===== config.mk =====
export PLATFORM = asap7
export DESIGN_NAME = kf_scalar_mc
export DESIGN_NICKNAME = d
export VERILOG_FILES = /design/src/rtl/kf_pkg.sv /design/src/rtl/kf_div_seq.sv /design/src/rtl/kf_scalar_mc.sv
export SDC_FILE = /design/constraint.sdc
export NUM_CORES = 2
export LEC_CHECK = 0
export CORE_MARGIN = 2.5
export CORE_UTILIZATION = 51
export CORNER = WC
export CTS_CLUSTER_SIZE = 30
export DETAILED_ROUTE_END_ITERATION = 16
export DONT_BUFFER_PORTS = 1
export GPL_ROUTABILITY_DRIVEN = 1
export PLACE_DENSITY = 0.69
export SKIP_LAST_GASP = 1
export SYNTH_ARGS = -nofsm -noshare
export SYNTH_HDL_FRONTEND = slang
export SYNTH_SLANG_ARGS = --single-unit

===== constraint.sdc =====
# times in ps, capacitances in fF
create_clock -name clk -period 6270 [get_ports clk]
set_input_delay 313.5 -clock clk [delete_from_list [all_inputs] [get_ports clk]]
set_output_delay 313.5 -clock clk [all_outputs]
set_load 3 [all_outputs]

===== src/rtl/kf_pkg.sv =====
// Shared types and constants for the multi-channel scalar Kalman filter engine.
// The saturating helpers are only referenced when KF_SAT_EN is defined.
package kf_pkg;

  localparam int unsigned DefW    = 24;
  localparam int unsigned DefFrac = 14;
  localparam int unsigned DefOne  = 1 << DefFrac;

  // Reset context: x = 0, P = ONE, Q = 0, R = ONE
  localparam int signed RstX = 0;
  localparam int signed RstQ = 0;

  typedef enum logic [2:0] {
    StIdle,
    StPred,
    StDiv,
    StUpd,
    StOut
  } state_e;

  typedef enum logic [1:0] {
    CfgX = 2'b00,
    CfgP = 2'b01,
    CfgQ = 2'b10,
    CfgR = 2'b11
  } cfg_sel_e;

  // Clip a sign-extended value into the signed range of a w-bit word (w <= 32).
  function automatic logic signed [63:0] sat_clip(input logic signed [63:0] v,
                                                  input int unsigned w);
    logic signed [63:0] hi;
    logic signed [63:0] lo;
    hi = (64'sd1 <<< (w - 1)) - 64'sd1;
    lo = -(64'sd1 <<< (w - 1));
    if (v > hi) return hi;
    if (v < lo) return lo;
    return v;
  endfunction

  function automatic logic signed [63:0] sat_add(input logic signed [63:0] a,
                                                 input logic signed [63:0] b,
                                                 input int unsigned w);
    return sat_clip(a + b, w);
  endfunction

endpackage


===== src/rtl/kf_div_seq.sv =====
// Sequential restoring divider: quot = (num << FRAC) / den, truncated to W bits.
// Retires two quotient bits per cycle so the full 2W-bit dividend fits in W cycles.
module kf_div_seq #(
  parameter int unsigned W    = 24,
  parameter int unsigned FRAC = 14
) (
  input  logic                clk,
  input  logic                rst_n,
  input  logic                start,
  input  logic signed [W-1:0] num,
  input  logic signed [W-1:0] den,
  output logic                done,
  output logic        [W-1:0] quot,
  output logic                div0
);

  localparam int unsigned CntW = $clog2(W + 1);

  logic [2*W-1:0]  dvd_q;
  logic [W-1:0]    rem_q;
  logic [W-1:0]    rem_d;
  logic [W-1:0]    den_q;
  logic [W-1:0]    quot_q;
  logic [W-1:0]    quot_d;
  logic [CntW-1:0] cnt_q;
  logic            active_q;
  logic            done_q;
  logic            div0_q;
  logic            bad;
  logic [W:0]      r1;
  logic [W:0]      r2;
  logic            q1;
  logic            q2;

  assign bad = (den <= 0) || (num < 0);

  // Two restoring steps per cycle; the remainder always stays below den.
  always_comb begin
    r1 = {rem_q, dvd_q[2*W-1]};
    q1 = (r1 >= {1'b0, den_q});
    if (q1) r1 = r1 - {1'b0, den_q};
    r2 = {r1[W-1:0], dvd_q[2*W-2]};
    q2 = (r2 >= {1'b0, den_q});
    if (q2) r2 = r2 - {1'b0, den_q};
    rem_d  = r2[W-1:0];
    quot_d = {quot_q[W-3:0], q1, q2};
  end

  always_ff @(posedge clk) begin
    if (!rst_n) begin
      dvd_q    <= '0;
      rem_q    <= '0;
      den_q    <= '0;
      quot_q   <= '0;
      cnt_q    <= '0;
      active_q <= 1'b0;
      done_q   <= 1'b0;
      div0_q   <= 1'b0;
    end else if (start) begin
      div0_q   <= bad;
      dvd_q    <= bad ? '0 : ((2 * W)'(num) << FRAC);
      den_q    <= den;
      rem_q    <= '0;
      quot_q   <= '0;
      cnt_q    <= CntW'(W);
      active_q <= 1'b1;
      done_q   <= 1'b0;
    end else if (active_q) begin
      // A div0 sample still burns the full count to keep latency fixed.
      if (!div0_q) begin
        dvd_q  <= dvd_q << 2;
        rem_q  <= rem_d;
        quot_q <= quot_d;
      end
      cnt_q <= cnt_q - CntW'(1);
      if (cnt_q == CntW'(1)) begin
        active_q <= 1'b0;
        done_q   <= 1'b1;
      end
    end else begin
      done_q <= 1'b0;
    end
  end

  assign done = done_q;
  assign quot = quot_q;
  assign div0 = div0_q;

endmodule


===== src/rtl/kf_scalar_mc.sv =====
// Time-multiplexed multi-channel scalar Kalman filter (predict + update per measurement).
// Define KF_SAT_EN to saturate Pp, S, e, the x update and product shifts instead of wrapping.
module kf_scalar_mc
  import kf_pkg::*;
#(
  parameter int unsigned W    = DefW,
  parameter int unsigned FRAC = DefFrac,
  parameter int unsigned NCH  = 4,
  localparam int unsigned CHW = (NCH > 1) ? $clog2(NCH) : 1
) (
  input  logic           clk,
  input  logic           rst_n,
  input  logic           in_valid,
  output logic           in_ready,
  input  logic [CHW-1:0] in_ch,
  input  logic [W-1:0]   in_z,
  output logic           out_valid,
  input  logic           out_ready,
  output logic [CHW-1:0] out_ch,
  output logic [W-1:0]   out_x,
  output logic [W-1:0]   out_p,
  output logic           out_div0,
  input  logic           cfg_we,
  input  logic [1:0]     cfg_sel,
  input  logic [CHW-1:0] cfg_ch,
  input  logic [W-1:0]   cfg_wdata,
  output logic           busy
);

  localparam logic signed [W-1:0] One = W'(1 << FRAC);

  state_e state_q, state_d;

  logic signed [W-1:0] x_q [NCH];
  logic signed [W-1:0] p_q [NCH];
  logic signed [W-1:0] q_q [NCH];
  logic signed [W-1:0] r_q [NCH];

  logic [CHW-1:0]      ch_q;
  logic signed [W-1:0] z_q;
  logic signed [W-1:0] pp_q;
  logic [CHW-1:0]      out_ch_q;
  logic [W-1:0]        out_x_q;
  logic [W-1:0]        out_p_q;
  logic                out_div0_q;

  logic                accept;
  logic                ch_ok;
  logic                cfg_hit;
  logic signed [W-1:0] x_cur;
  logic signed [W-1:0] pp_c;
  logic signed [W-1:0] s_c;
  logic signed [W-1:0] k_s;
  logic signed [W-1:0] e_c;
  logic signed [2*W-1:0] kxe_c;
  logic signed [2*W-1:0] kpp_c;
  logic signed [W-1:0] kxe_sh;
  logic signed [W-1:0] kpp_sh;
  logic signed [W-1:0] x_new;
  logic signed [W-1:0] p_new;
  logic                div_start;
  logic                div_done;
  logic [W-1:0]        div_quot;
  logic                div_zero;

  assign in_ready  = rst_n && (state_q == StIdle) && !cfg_we;
  assign accept    = in_valid && in_ready;
  assign ch_ok     = 32'(in_ch) < NCH;
  assign cfg_hit   = cfg_we && (state_q == StIdle) && (32'(cfg_ch) < NCH);
  assign div_start = (state_q == StPred);
  assign x_cur     = x_q[ch_q];
  assign k_s       = div_quot;

  always_comb begin
    state_d = state_q;
    unique case (state_q)
      StIdle:  if (accept && ch_ok) state_d = StPred;
      StPred:  state_d = StDiv;
      StDiv:   if (div_done) state_d = StUpd;
      StUpd:   state_d = StOut;
      StOut:   if (out_ready) state_d = StIdle;
      default: state_d = StIdle;
    endcase
  end

  always_comb begin
    kxe_c = '0;
    kpp_c = (2 * W)'(k_s) * (2 * W)'(pp_q);
`ifdef KF_SAT_EN
    pp_c   = W'(sat_add(64'(p_q[ch_q]), 64'(q_q[ch_q]), W));
    s_c    = W'(sat_add(64'(pp_c), 64'(r_q[ch_q]), W));
    e_c    = W'(sat_add(64'(z_q), -64'(x_cur), W));
    kxe_c  = (2 * W)'(k_s) * (2 * W)'(e_c);
    kxe_sh = W'(sat_clip(64'(kxe_c >>> FRAC), W));
    kpp_sh = W'(sat_clip(64'(kpp_c >>> FRAC), W));
    x_new  = W'(sat_add(64'(x_cur), 64'(kxe_sh), W));
`else
    pp_c   = p_q[ch_q] + q_q[ch_q];
    s_c    = pp_c + r_q[ch_q];
    e_c    = z_q - x_cur;
    kxe_c  = (2 * W)'(k_s) * (2 * W)'(e_c);
    kxe_sh = W'(kxe_c >>> FRAC);
    kpp_sh = W'(kpp_c >>> FRAC);
    x_new  = x_cur + kxe_sh;
`endif
    p_new = pp_q - kpp_sh;
  end

  kf_div_seq #(
    .W    (W),
    .FRAC (FRAC)
  ) u_div (
    .clk   (clk),
    .rst_n (rst_n),
    .start (div_start),
    .num   (pp_c),
    .den   (s_c),
    .done  (div_done),
    .quot  (div_quot),
    .div0  (div_zero)
  );

  always_ff @(posedge clk) begin
    if (!rst_n) begin
      state_q    <= StIdle;
      ch_q       <= '0;
      z_q        <= '0;
      pp_q       <= '0;
      out_ch_q   <= '0;
      out_x_q    <= '0;
      out_p_q    <= '0;
      out_div0_q <= 1'b0;
      for (int i = 0; i < NCH; i++) begin
        x_q[i] <= W'(RstX);
        p_q[i] <= One;
        q_q[i] <= W'(RstQ);
        r_q[i] <= One;
      end
    end else begin
      state_q <= state_d;
      if (accept) begin
        ch_q <= in_ch;
        z_q  <= in_z;
      end
      if (state_q == StPred) pp_q <= pp_c;
      if (cfg_hit) begin
        unique case (cfg_sel)
          CfgX: x_q[cfg_ch] <= cfg_wdata;
          CfgP: p_q[cfg_ch] <= cfg_wdata;
          CfgQ: q_q[cfg_ch] <= cfg_wdata;
          CfgR: r_q[cfg_ch] <= cfg_wdata;
          default: ;
        endcase
      end
      if (state_q == StUpd) begin
        x_q[ch_q]  <= x_new;
        p_q[ch_q]  <= p_new;
        out_ch_q   <= ch_q;
        out_x_q    <= x_new;
        out_p_q    <= p_new;
        out_div0_q <= div_zero;
      end
    end
  end

  assign out_valid = (state_q == StOut);
  assign out_ch    = out_ch_q;
  assign out_x     = out_x_q;
  assign out_p     = out_p_q;
  assign out_div0  = out_div0_q;
  assign busy      = (state_q != StIdle);

endmodule


===== asap7_excerpts/config.mk =====
# Excerpt of asap7/config.mk
# A value set with ?= is a default, which the design's own settings replace.
export DONT_USE_CELLS          = *x1p*_ASAP7* *xp*_ASAP7*
export DONT_USE_CELLS          += SDF* ICG*
export IO_PLACER_H             ?= M4
export IO_PLACER_V             ?= M5
export MIN_ROUTING_LAYER       ?= M2
export MIN_CLK_ROUTING_LAYER   ?= M4
export MAX_ROUTING_LAYER       ?= M7

===== asap7_excerpts/tech.lef =====
# Excerpt of asap7/lef/asap7_tech_1x_201209.lef
LAYER M1
  TYPE ROUTING ;
  DIRECTION VERTICAL ;
  PITCH 0.036 ;
  WIDTH 0.018 ;
END M1
LAYER M2
  TYPE ROUTING ;
  DIRECTION HORIZONTAL ;
  WIDTH 0.018 ;
  PITCH 0.045 0.036 ;
END M2
LAYER M3
  TYPE ROUTING ;
  DIRECTION VERTICAL ;
  PITCH 0.036 ;
  WIDTH 0.018 ;
END M3
LAYER M4
  TYPE ROUTING ;
  DIRECTION HORIZONTAL ;
  PITCH 0.048 ;
  WIDTH 0.024 ;
END M4
LAYER M5
  TYPE ROUTING ;
  DIRECTION VERTICAL ;
  PITCH 0.048 ;
  WIDTH 0.024 ;
END M5
LAYER M6
  TYPE ROUTING ;
  DIRECTION HORIZONTAL ;
  PITCH 0.064 ;
  WIDTH 0.032 ;
END M6
LAYER M7
  TYPE ROUTING ;
  DIRECTION VERTICAL ;
  PITCH 0.064 ;
  WIDTH 0.032 ;
  TYPE ROUTING ;
  DIRECTION VERTICAL ;
END M7
# Excerpt of asap7/lef/asap7sc7p5t_28_R_1x_220121a.lef
SITE asap7sc7p5t
  CLASS CORE ;
  SIZE 0.054 BY 0.270 ;
END asap7sc7p5t

===== asap7_excerpts/setRC.tcl =====
# Excerpt of asap7/setRC.tcl
# Resistance in kohm and capacitance in fF, per um of wire. Final timing uses extracted values instead.
set_layer_rc -layer M2 -resistance 4.62311E-02 -capacitance 1.84542E-01
set_layer_rc -layer M3 -resistance 3.63251E-02 -capacitance 1.53955E-01
set_layer_rc -layer M4 -resistance 2.03083E-02 -capacitance 1.89434E-01
set_layer_rc -layer M5 -resistance 1.93005E-02 -capacitance 1.71593E-01
set_layer_rc -layer M6 -resistance 1.18619E-02 -capacitance 1.76146E-01
set_layer_rc -layer M7 -resistance 1.25311E-02 -capacitance 1.47030E-01
set_wire_rc -signal -resistance 3.23151E-02 -capacitance 1.73323E-01
set_wire_rc -clock -resistance 5.13971E-02 -capacitance 1.44549E-01

===== asap7_excerpts/cells.lib =====
/* Parts of the Liberty data used for synthesis and timing (excerpt, values as in the source). It
   holds, for a selection of cell families, the type with the most total area after synthesis. It
   also covers part of the worst setup path after layout. Some of that path's arcs have their delay
   table, with only the index points near the path's slews and loads. Of an arc's conditions, only
   those that set its delay on the path are kept. All files have the units and conditions of the
   first. Everything else is left out. */
/* asap7/lib/NLDM/asap7sc7p5t_AO_RVT_SS_nldm_211120.lib.gz */
library (asap7sc7p5t_AO_RVT_SS_nldm_211120) {
  delay_model : table_lookup;
  capacitive_load_unit (1,ff);
  leakage_power_unit : "1pW";
  time_unit : "1ps";
  voltage_unit : "1V";
  input_threshold_pct_fall : 50;
  input_threshold_pct_rise : 50;
  nom_temperature : 100;
  nom_voltage : 0.63;
  output_threshold_pct_fall : 50;
  output_threshold_pct_rise : 50;
  slew_lower_threshold_pct_fall : 10;
  slew_lower_threshold_pct_rise : 10;
  slew_upper_threshold_pct_fall : 90;
  slew_upper_threshold_pct_rise : 90;
  operating_conditions (PVT_0P63V_100C) {
    process : 1;
    temperature : 100;
    voltage : 0.63;
  }
  lu_table_template (delay_template_7x7_x1) {
    variable_1 : input_net_transition;
    variable_2 : total_output_net_capacitance;
  }
  cell (AO31x2_ASAP7_75t_R) {
    area : 0.23328;
    pin (Y) {
      direction : output;
      function : "(A1 * A2 * A3) + (B)";
      timing () {
        related_pin : "A2";
        timing_sense : positive_unate;
        timing_type : combinational;
        cell_fall (delay_template_7x7_x1) {
          index_1 ("20, 40, 80");
          index_2 ("5.76, 11.52, 23.04");
          values ( \
            "44.7823, 59.2415, 87.3481", \
            "49.4628, 63.9497, 92.0531", \
            "56.6137, 71.2846, 99.412" \
          );
        }
      }
    }
    pin (A1) {
      direction : input;
      capacitance : 1.02485;
      rise_capacitance : 1.01623;
      fall_capacitance : 1.02485;
    }
    pin (A2) {
      direction : input;
      capacitance : 0.952211;
      rise_capacitance : 0.952211;
      fall_capacitance : 0.949866;
    }
    pin (A3) {
      direction : input;
      capacitance : 0.942882;
      rise_capacitance : 0.942882;
      fall_capacitance : 0.938257;
    }
    pin (B) {
      direction : input;
      capacitance : 0.85922;
      rise_capacitance : 0.85922;
      fall_capacitance : 0.8588;
    }
  }
}
/* asap7/lib/NLDM/asap7sc7p5t_INVBUF_RVT_SS_nldm_220122.lib.gz */
library (asap7sc7p5t_INVBUF_RVT_SS_nldm_211120) {
  lu_table_template (delay_template_7x7_x1) {
    variable_1 : input_net_transition;
    variable_2 : total_output_net_capacitance;
  }
  cell (BUFx2_ASAP7_75t_R) {
    area : 0.0729;
    pin (Y) {
      direction : output;
      function : "A";
      timing () {
        related_pin : "A";
        timing_sense : positive_unate;
        timing_type : combinational;
        cell_rise (delay_template_7x7_x1) {
          index_1 ("160, 320");
          index_2 ("23.04, 46.08, 92.16");
          values ( \
            "132.318, 205.994, 353.48", \
            "152.355, 226.391, 373.977" \
          );
        }
      }
    }
    pin (A) {
      direction : input;
      capacitance : 0.5065;
      rise_capacitance : 0.5065;
      fall_capacitance : 0.506375;
    }
  }
  cell (INVx1_ASAP7_75t_R) {
    area : 0.04374;
    leakage_power () {
      value : 707.158;
    }
    pin (Y) {
      direction : output;
      function : "!A";
      timing () {
        related_pin : "A";
        timing_sense : negative_unate;
        timing_type : combinational;
        cell_fall (delay_template_7x7_x1) {
          index_1 ("40, 80, 160, 320");
          index_2 ("0.72, 1.44");
          values ( \
            "17.9629, 23.5335", \
            "24.2246, 32.2549", \
            "32.7812, 43.8698", \
            "43.8774, 59.4999" \
          );
        }
      }
    }
    pin (A) {
      direction : input;
      capacitance : 0.578766;
      rise_capacitance : 0.578766;
      fall_capacitance : 0.578112;
    }
  }
}
/* asap7/lib/NLDM/asap7sc7p5t_OA_RVT_SS_nldm_211120.lib.gz */
library (asap7sc7p5t_OA_RVT_SS_nldm_211120) {
  lu_table_template (delay_template_7x7_x1) {
    variable_1 : input_net_transition;
    variable_2 : total_output_net_capacitance;
  }
  cell (OA21x2_ASAP7_75t_R) {
    area : 0.10206;
    pin (Y) {
      direction : output;
      function : "(A1 * B) + (A2 * B)";
      timing () {
        related_pin : "A2";
        timing_sense : positive_unate;
        timing_type : combinational;
        cell_fall (delay_template_7x7_x1) {
          index_1 ("40, 80");
          index_2 ("1.44, 2.88");
          values ( \
            "46.4492, 51.7218", \
            "56.8295, 62.3002" \
          );
        }
      }
    }
    pin (A1) {
      direction : input;
      capacitance : 0.513005;
      rise_capacitance : 0.508331;
      fall_capacitance : 0.513005;
    }
    pin (A2) {
      direction : input;
      capacitance : 0.542924;
      rise_capacitance : 0.542924;
      fall_capacitance : 0.542145;
    }
    pin (B) {
      direction : input;
      capacitance : 0.531608;
      rise_capacitance : 0.531608;
      fall_capacitance : 0.525547;
    }
  }
}
/* asap7/lib/NLDM/asap7sc7p5t_SEQ_RVT_SS_nldm_220123.lib */
library (asap7sc7p5t_SEQ_RVT_SS_nldm_220123) {
  cell (DFFHQNx1_ASAP7_75t_R) {
    area : 0.2916;
    leakage_power () {
      value : 3148.24;
    }
    pin (QN) {
      direction : output;
      function : "IQN";
    }
    pin (CLK) {
      direction : input;
      capacitance : 0.446638;
      rise_capacitance : 0.446567;
      fall_capacitance : 0.446638;
    }
    pin (D) {
      direction : input;
      capacitance : 0.524726;
      rise_capacitance : 0.524726;
      fall_capacitance : 0.518657;
    }
    ff (IQN,IQNN) {
      clocked_on : "CLK";
      next_state : "!D";
    }
  }
}
/* asap7/lib/NLDM/asap7sc7p5t_SIMPLE_RVT_SS_nldm_211120.lib.gz */
library (asap7sc7p5t_SIMPLE_RVT_SS_nldm_211120) {
  lu_table_template (delay_template_7x7_x1) {
    variable_1 : input_net_transition;
    variable_2 : total_output_net_capacitance;
  }
  cell (FAx1_ASAP7_75t_R) {
    area : 0.20412;
    leakage_power () {
      value : 2874.07;
    }
    pin (CON) {
      direction : output;
      function : "(!A * !B) + (!A * !CI) + (!B * !CI)";
      timing () {
        related_pin : "CI";
        timing_sense : negative_unate;
        timing_type : combinational;
        when : "(!A * B)";
        cell_rise (delay_template_7x7_x1) {
          index_1 ("20, 40");
          index_2 ("0.72, 1.44, 2.88, 5.76");
          values ( \
            "32.0129, 41.5366, 60.1928, 97.097", \
            "38.159, 47.5405, 66.3862, 103.154" \
          );
        }
      }
    }
    pin (SN) {
      direction : output;
      function : "(A * B * !CI) + (A * !B * CI) + (!A * B * CI) + (!A * !B * !CI)";
    }
    pin (A) {
      direction : input;
      capacitance : 1.68142;
      rise_capacitance : 1.68142;
      fall_capacitance : 1.67812;
    }
    pin (B) {
      direction : input;
      capacitance : 1.83977;
      rise_capacitance : 1.83875;
      fall_capacitance : 1.83977;
    }
    pin (CI) {
      direction : input;
      capacitance : 1.3961;
      rise_capacitance : 1.3915;
      fall_capacitance : 1.3961;
    }
  }
  cell (NAND2x1_ASAP7_75t_R) {
    area : 0.08748;
    pin (Y) {
      direction : output;
      function : "(!A) + (!B)";
      timing () {
        related_pin : "B";
        timing_sense : negative_unate;
        timing_type : combinational;
        cell_fall (delay_template_7x7_x1) {
          index_1 ("160, 320");
          index_2 ("0.72, 1.44");
          values ( \
            "28.3729, 38.0318", \
            "34.65, 47.8183" \
          );
        }
      }
    }
    pin (A) {
      direction : input;
      capacitance : 0.924899;
      rise_capacitance : 0.924899;
      fall_capacitance : 0.89242;
    }
    pin (B) {
      direction : input;
      capacitance : 0.924444;
      rise_capacitance : 0.924352;
      fall_capacitance : 0.924444;
    }
  }
  cell (NOR2x1_ASAP7_75t_R) {
    area : 0.08748;
    leakage_power () {
      value : 1352.53;
    }
    pin (Y) {
      direction : output;
      function : "(!A * !B)";
    }
    pin (A) {
      direction : input;
      capacitance : 0.940205;
      rise_capacitance : 0.913092;
      fall_capacitance : 0.940205;
    }
    pin (B) {
      direction : input;
      capacitance : 0.955654;
      rise_capacitance : 0.955654;
      fall_capacitance : 0.953931;
    }
  }
  cell (OR3x1_ASAP7_75t_R) {
    area : 0.08748;
    pin (Y) {
      direction : output;
      function : "(A) + (B) + (C)";
      timing () {
        related_pin : "A";
        timing_sense : positive_unate;
        timing_type : combinational;
        cell_fall (delay_template_7x7_x1) {
          index_1 ("10, 20, 40, 80");
          index_2 ("1.44, 2.88");
          values ( \
            "46.5391, 55.5728", \
            "48.7517, 57.772", \
            "54.2611, 63.2867", \
            "64.1409, 73.3708" \
          );
        }
      }
    }
    pin (A) {
      direction : input;
      capacitance : 0.549179;
      rise_capacitance : 0.549179;
      fall_capacitance : 0.548439;
    }
    pin (B) {
      direction : input;
      capacitance : 0.510903;
      rise_capacitance : 0.504309;
      fall_capacitance : 0.510903;
    }
    pin (C) {
      direction : input;
      capacitance : 0.511424;
      rise_capacitance : 0.50249;
      fall_capacitance : 0.511424;
    }
  }
  cell (XNOR2x2_ASAP7_75t_R) {
    area : 0.16038;
    leakage_power () {
      value : 3279.96;
    }
    pin (Y) {
      direction : output;
      function : "(A * B) + (!A * !B)";
    }
    pin (A) {
      direction : input;
      capacitance : 0.902191;
      rise_capacitance : 0.901377;
      fall_capacitance : 0.902191;
    }
    pin (B) {
      direction : input;
      capacitance : 0.858791;
      rise_capacitance : 0.858791;
      fall_capacitance : 0.773648;
    }
  }
}

# Cells and area after synthesis, for the excerpt's cell types
synth_cell_usage:
  columns: ["lib_cell", "n", "total_area_um2"]
  rows:
  - ["FAx1", 937, 191.260]
  - ["DFFHQNx1", 604, 176.126]
  - ["INVx1", 2051, 89.711]
  - ["NOR2x1", 886, 77.507]
  - ["XNOR2x2", 417, 66.878]
  - ["BUFx2", 700, 51.030]
  - ["NAND2x1", 419, 36.654]
  - ["OA21x2", 139, 14.186]
  - ["OR3x1", 108, 9.448]
  - ["AO31x2", 11, 2.566]
  - ["other types (38)", 2970, 318.500]
  - ["total", 9242, 1033.868]

# Worst setup path after layout, arc by arc
# With extracted wires. A load is pins plus wire; the timer also models wire resistance, so a delay can differ from the table's value at that load.
layout_launch:
  path_kind: "flip-flop to flip-flop"
  launch_clk_at_ps: 121.0
layout_arcs:
  columns: ["lib_cell", "arc", "edge_in_out", "input_wire_delay_ps", "input_slew_ps", "output_load_fF", "arc_delay_ps"]
  rows:
  - ["DFFHQNx3", "CLK to QN", "rise to rise", 0.0, 22.5, 41.60, 191.9]
  - ["BUFx5", "A to Y", "rise to rise", 7.6, 244.3, 68.47, 147.1]
  - ["BUFx2", "A to Y", "rise to rise", 37.3, 255.4, 28.44, 156.3]
  - ["NAND2x1", "B to Y", "rise to fall", 2.5, 224.7, 0.98, 34.8]
  - ["OA211x2", "B to Y", "fall to fall", 0.1, 49.4, 1.60, 68.8]
  - ["AO21x1", "B to Y", "fall to fall", 0.2, 27.9, 2.32, 46.1]
  - ["FAx1", "CI to CON", "fall to rise", 0.3, 33.7, 2.62, 61.0]
  - ["INVx1", "A to Y", "rise to fall", 0.1, 113.5, 1.17, 33.6]
  - ["AND2x2", "B to Y", "fall to fall", 0.0, 36.7, 0.58, 36.9]
  - ["AO221x1", "B1 to Y", "fall to fall", 0.0, 16.2, 1.45, 49.4]
  - ["AO31x2", "A2 to Y", "fall to fall", 0.2, 28.1, 6.20, 47.6]
  - ["OR4x1", "C to Y", "fall to fall", 0.4, 38.9, 6.66, 99.3]
  - ["[30 not listed]", null, null, null, null, null, null]
  - ["OR3x1", "A to Y", "fall to fall", 0.2, 22.6, 1.91, 52.3]
  - ["AND3x1", "B to Y", "fall to fall", 0.2, 32.1, 2.04, 37.5]
  - ["OA21x2", "A1 to Y", "fall to fall", 0.2, 26.4, 1.71, 42.3]
  - ["OR3x1", "B to Y", "fall to fall", 0.1, 19.2, 1.99, 54.3]
  - ["AO21x1", "A1 to Y", "fall to fall", 0.2, 32.2, 1.90, 44.7]
  - ["AO21x1", "A1 to Y", "fall to fall", 0.1, 28.1, 1.75, 42.7]
  - ["AND3x1", "B to Y", "fall to fall", 0.2, 25.7, 1.73, 34.0]
  - ["OR3x1", "B to Y", "fall to fall", 0.1, 23.0, 1.79, 53.9]
  - ["AND3x1", "B to Y", "fall to fall", 0.2, 30.0, 2.38, 38.4]
  - ["OR3x1", "B to Y", "fall to fall", 0.5, 30.0, 1.04, 50.3]
  - ["AO32x1", "A2 to Y", "fall to fall", 0.1, 22.0, 3.97, 65.4]
  - ["OA21x2", "A2 to Y", "fall to fall", 0.8, 54.7, 0.62, 47.2]
layout_path_end:
  arrival_time_ps: 3529.2
  required_time_ps: 6376.6
  setup_slack_ps: 2847.4

==> run_results.csv <==
group,metric,value,unit
run_status,outcome,"finished, violations left",
run_status,failed_checks,"slew limit",
global_route,grt_first_pass_wirelength,39380,um
logic_synthesis,synthesis.yosys.warnings,1,
routing,m2_length,8308,um
cts,tritoncts,"done",
setup_path,critical_path.n_buffers_inverters,5,
routing,m3WireLength,13240,um
finish,final_cells,9141,
cts,cts.sink_count,604,
power_and_ir_drop,pwr-share-comb,53.0,%
hold_path,worst_hold_path_type,"reg -> reg",
cts,ctsResizeCount,0,
logic_synthesis,yosys_register_bits,604,
finish,area_of_combinational_cells_with_multiple_inputs,715.7,um^2
power_and_ir_drop,intPower,0.2309,mW
finish,area_growth,-0.6991,%
power_and_ir_drop,max-vdd-ir-drop,0.3328,mV
logic_synthesis,syn_nets,10240,
logic_synthesis,async_flop_share,0,%
finish,ratio_of_cells_with_drive_above_1_in_the_final_layout,24.81,%
floorplanning,chipHeight,50.02,um
setup_path,crit_path_start_kind,"register",
timing,period_utilization,54.59,%
place,placement.io_buffers,0,
timing,final_hold_viol_count,0,
power_and_ir_drop,power.density,385.9,nW/um^2
cts,cts.clk_slew.worst_paths,22,ps
timing,max-slew-margin-rel,-47.25,%
power_and_ir_drop,clock_power_share,22.1,%
floorplanning,full_die_area,2502,um^2
routing,drtPass1Iterations,5,
setup_path,worst-setup-path-type,"reg -> reg",
setup_path,critical_path_peak_fanout,77,
power_and_ir_drop,swShare,38.28,%
finish,num-fill-cells,10250,
timing,timing.clock.skew,16.54,ps
global_route,grt_usage,12.51,%
timing,rsz0062_at_grt,"no",
logic_synthesis,post_synth_main_area_contributors,"FAx1_ASAP7_75t_R (18%), DFFHQNx1_ASAP7_75t_R (17%), INVx1_ASAP7_75t_R (8.7%)",
cts,cts_hold_buf,0,
power_and_ir_drop,power_frac_seq,24.9,%
finish,final-seq-area,176.9,um^2
global_route,first_global_vias,67720,
setup_path,critical_path_at,3529,ps
logic_synthesis,synth_largest_area_cell,"FAx1_ASAP7_75t_R",
finish,antenna-diode-count,0,
routing,drt_first_iter_violations,1710,
floorplanning,coreArea,2016,um^2
routing,wl_per_cell,2.892,um
routing,detail-route-antenna-nets,0,
routing,post-route-drc-count,0,
cts,maximum_root_to_sink_buffer_count,3,
cts,cts_buffers,36,
power_and_ir_drop,switching_power,0.1516,mW
logic_synthesis,synth-seq-area-share,17.04,%
setup_path,critical_path.top_delay_family,"adder cells",
logic_synthesis,cell_area_synth,1034,um^2
timing,worstMarginPinSlew,471.2,ps
power_and_ir_drop,static_leakage,13630,nW
logic_synthesis,post_synth.cell_area_avg,0.1119,um^2
routing,total_wire_length,26430,um
timing,tns,0,ps
logic_synthesis,synth_cell_types,48,
global_route,grt_max_degree,406,
timing,final_period_minus_worst_setup_slack,3423,ps
floorplanning,num_io_pins,113,
floorplanning,floorplan.initialDensity,51.28,%
place,gp_congestion,0.6316,
cts,post-cts-setup-buffer-count,0,
cts,cts_root_buffer,"BUFx16f_ASAP7_75t_R",
setup_path,cp_slowest_cell,"DFFHQNx3_ASAP7_75t_R",
setup_path,timing.critical_path.required,6377,ps
routing,route.vias.total,73360,
floorplanning,width_of_the_chip,50.02,um
cts,clk-insertion-delay-late,123,ps
logic_synthesis,synthTopCellsByCount,"INVx1_ASAP7_75t_R (2051), FAx1_ASAP7_75t_R (937), NOR2x1_ASAP7_75t_R (886), BUFx2_ASAP7_75t_R (700), AO21x1_ASAP7_75t_R (683)",
setup_path,timing.critical_path.slowest_cell_delay,192,ps
logic_synthesis,syn_inst,9242,
job,max_cap_viols,0,
logic_synthesis,yosys.cell_count.top_type,"INVx1_ASAP7_75t_R",
logic_synthesis,share_of_the_synthesized_area_in_the_top_cell_type,18.50,%
finish,layout.nets,9693,
place,detailedPlacementHpwl,19940,um
cts,clock_tree.htree_level_count,2,
timing,timing.fmax,292.2,MHz
timing,setup_viol,0,
global_route,grt-ovfl-total,0,
place,dpl.cell_count,9073,
timing,maxSlewViolCount,140,
floorplanning,placement_rows,166,
routing,vias_per_std_cell,8.025,
setup_path,cp-end-kind,"register",
routing,wl_m4,4102,um
logic_synthesis,synth_top_flop_cell,"DFFHQNx1_ASAP7_75t_R",
-- area by class of cell --
| class | count | share of cell area (%) |
|---|---|---|
| clock buffer | 50 | 1.724 |
| multi-input combinational | 5875 | 69.72 |
| clock inverter | 16 | 0.3337 |
| inverter | 2052 | 8.750 |
| sequential | 604 | 17.23 |
| tap | 416 | 1.182 |
| timing repair buffer | 128 | 1.064 |
-- path summary, 6_finish.rpt --
kind	startpoint	endpoint	slack, ps	cells past startpoint
setup / recovery	register	x_q[3][23]$_DFFE_PP_	2847	52
hold / removal	out_x[20]$_SDFFE_PN0P_	out_x[20]$_SDFFE_PN0P_	80	1
setup reg to reg	register	x_q[3][23]$_DFFE_PP_	2847	52
hold reg to reg	out_x[20]$_SDFFE_PN0P_	out_x[20]$_SDFFE_PN0P_	80	1
-- layout by cell type, fill, tap and decap left out, drive strengths merged, types with 178 or more instances in the layout --
master,count
DFFHQN,604
BUF,178
INV,2061
XNOR2,419
AND3,476
NAND2,420
XOR2,230
MAJ,211
OA211,302
AO21,684
AND2,380
FA,937
NOR2,886
-- stage by stage --
stage | setup WS, ps | hold WS [ps] | utilization, % | instance area (um^2) | power, mW
floorplan | 3170 | 74.62 | - | 1034 | 0.2857
global placement | 2920 | 77.91 | 49.83 | 1005 | 0.3068
detailed placement | 2900 | 79.91 | 49.83 | 1005 | 0.3078
CTS | 2882 | 80.49 | 50.88 | 1026 | 0.3934
global route | 2766 | 84.82 | 50.92 | 1027 | 0.4063
finish | 2847 | 80.44 | 50.92 | 1027 | 0.3961
-- state kept, by name, indices dropped and copies added, names as in the netlist, 24 cells and up, named ones only --
register and flops:
out_p 24, out_x 24, p_q 96, pp_q 24
q_q 96, r_q 96, u_div.den_q 24, u_div.dvd_q 34
u_div.quot 24, u_div.rem_q 24, x_q 96, z_q 24
-- power groups by stage --
| stage | clock network (mW) | registers [mW] | logic [mW] |
|---|---|---|---|
| floorplan | 0 | 0.0990 | 0.187 |
| global placement | 0 | 0.102 | 0.205 |
| detailed placement | 0 | 0.102 | 0.206 |
| CTS | 0.0874 | 0.0986 | 0.207 |
| global route | 0.0902 | 0.0987 | 0.217 |
| finish | 0.0875 | 0.0986 | 0.210 |
-- logic make-up after synthesis --
family,Yosys count,share of synthesized area [%]
xor+xnor,649,10.07
flops,604,17.04
buf+inv,2763,13.74
compound gates,1519,15.95
fa+ha+maj,1148,21.18
simple gates,2559,22.03
-- metal layers --
layer	vias to the layer above	share of wire (%)	GRT usage [%]
M1	25240	-	-
M2	41710	31	27.68
M3	5862	50	26.43
M4	535	16	4.336
M5	18	2.9	2.143
M6	0	0.072	0
M7	-	0	0
(Power assumes the default switching activity.)
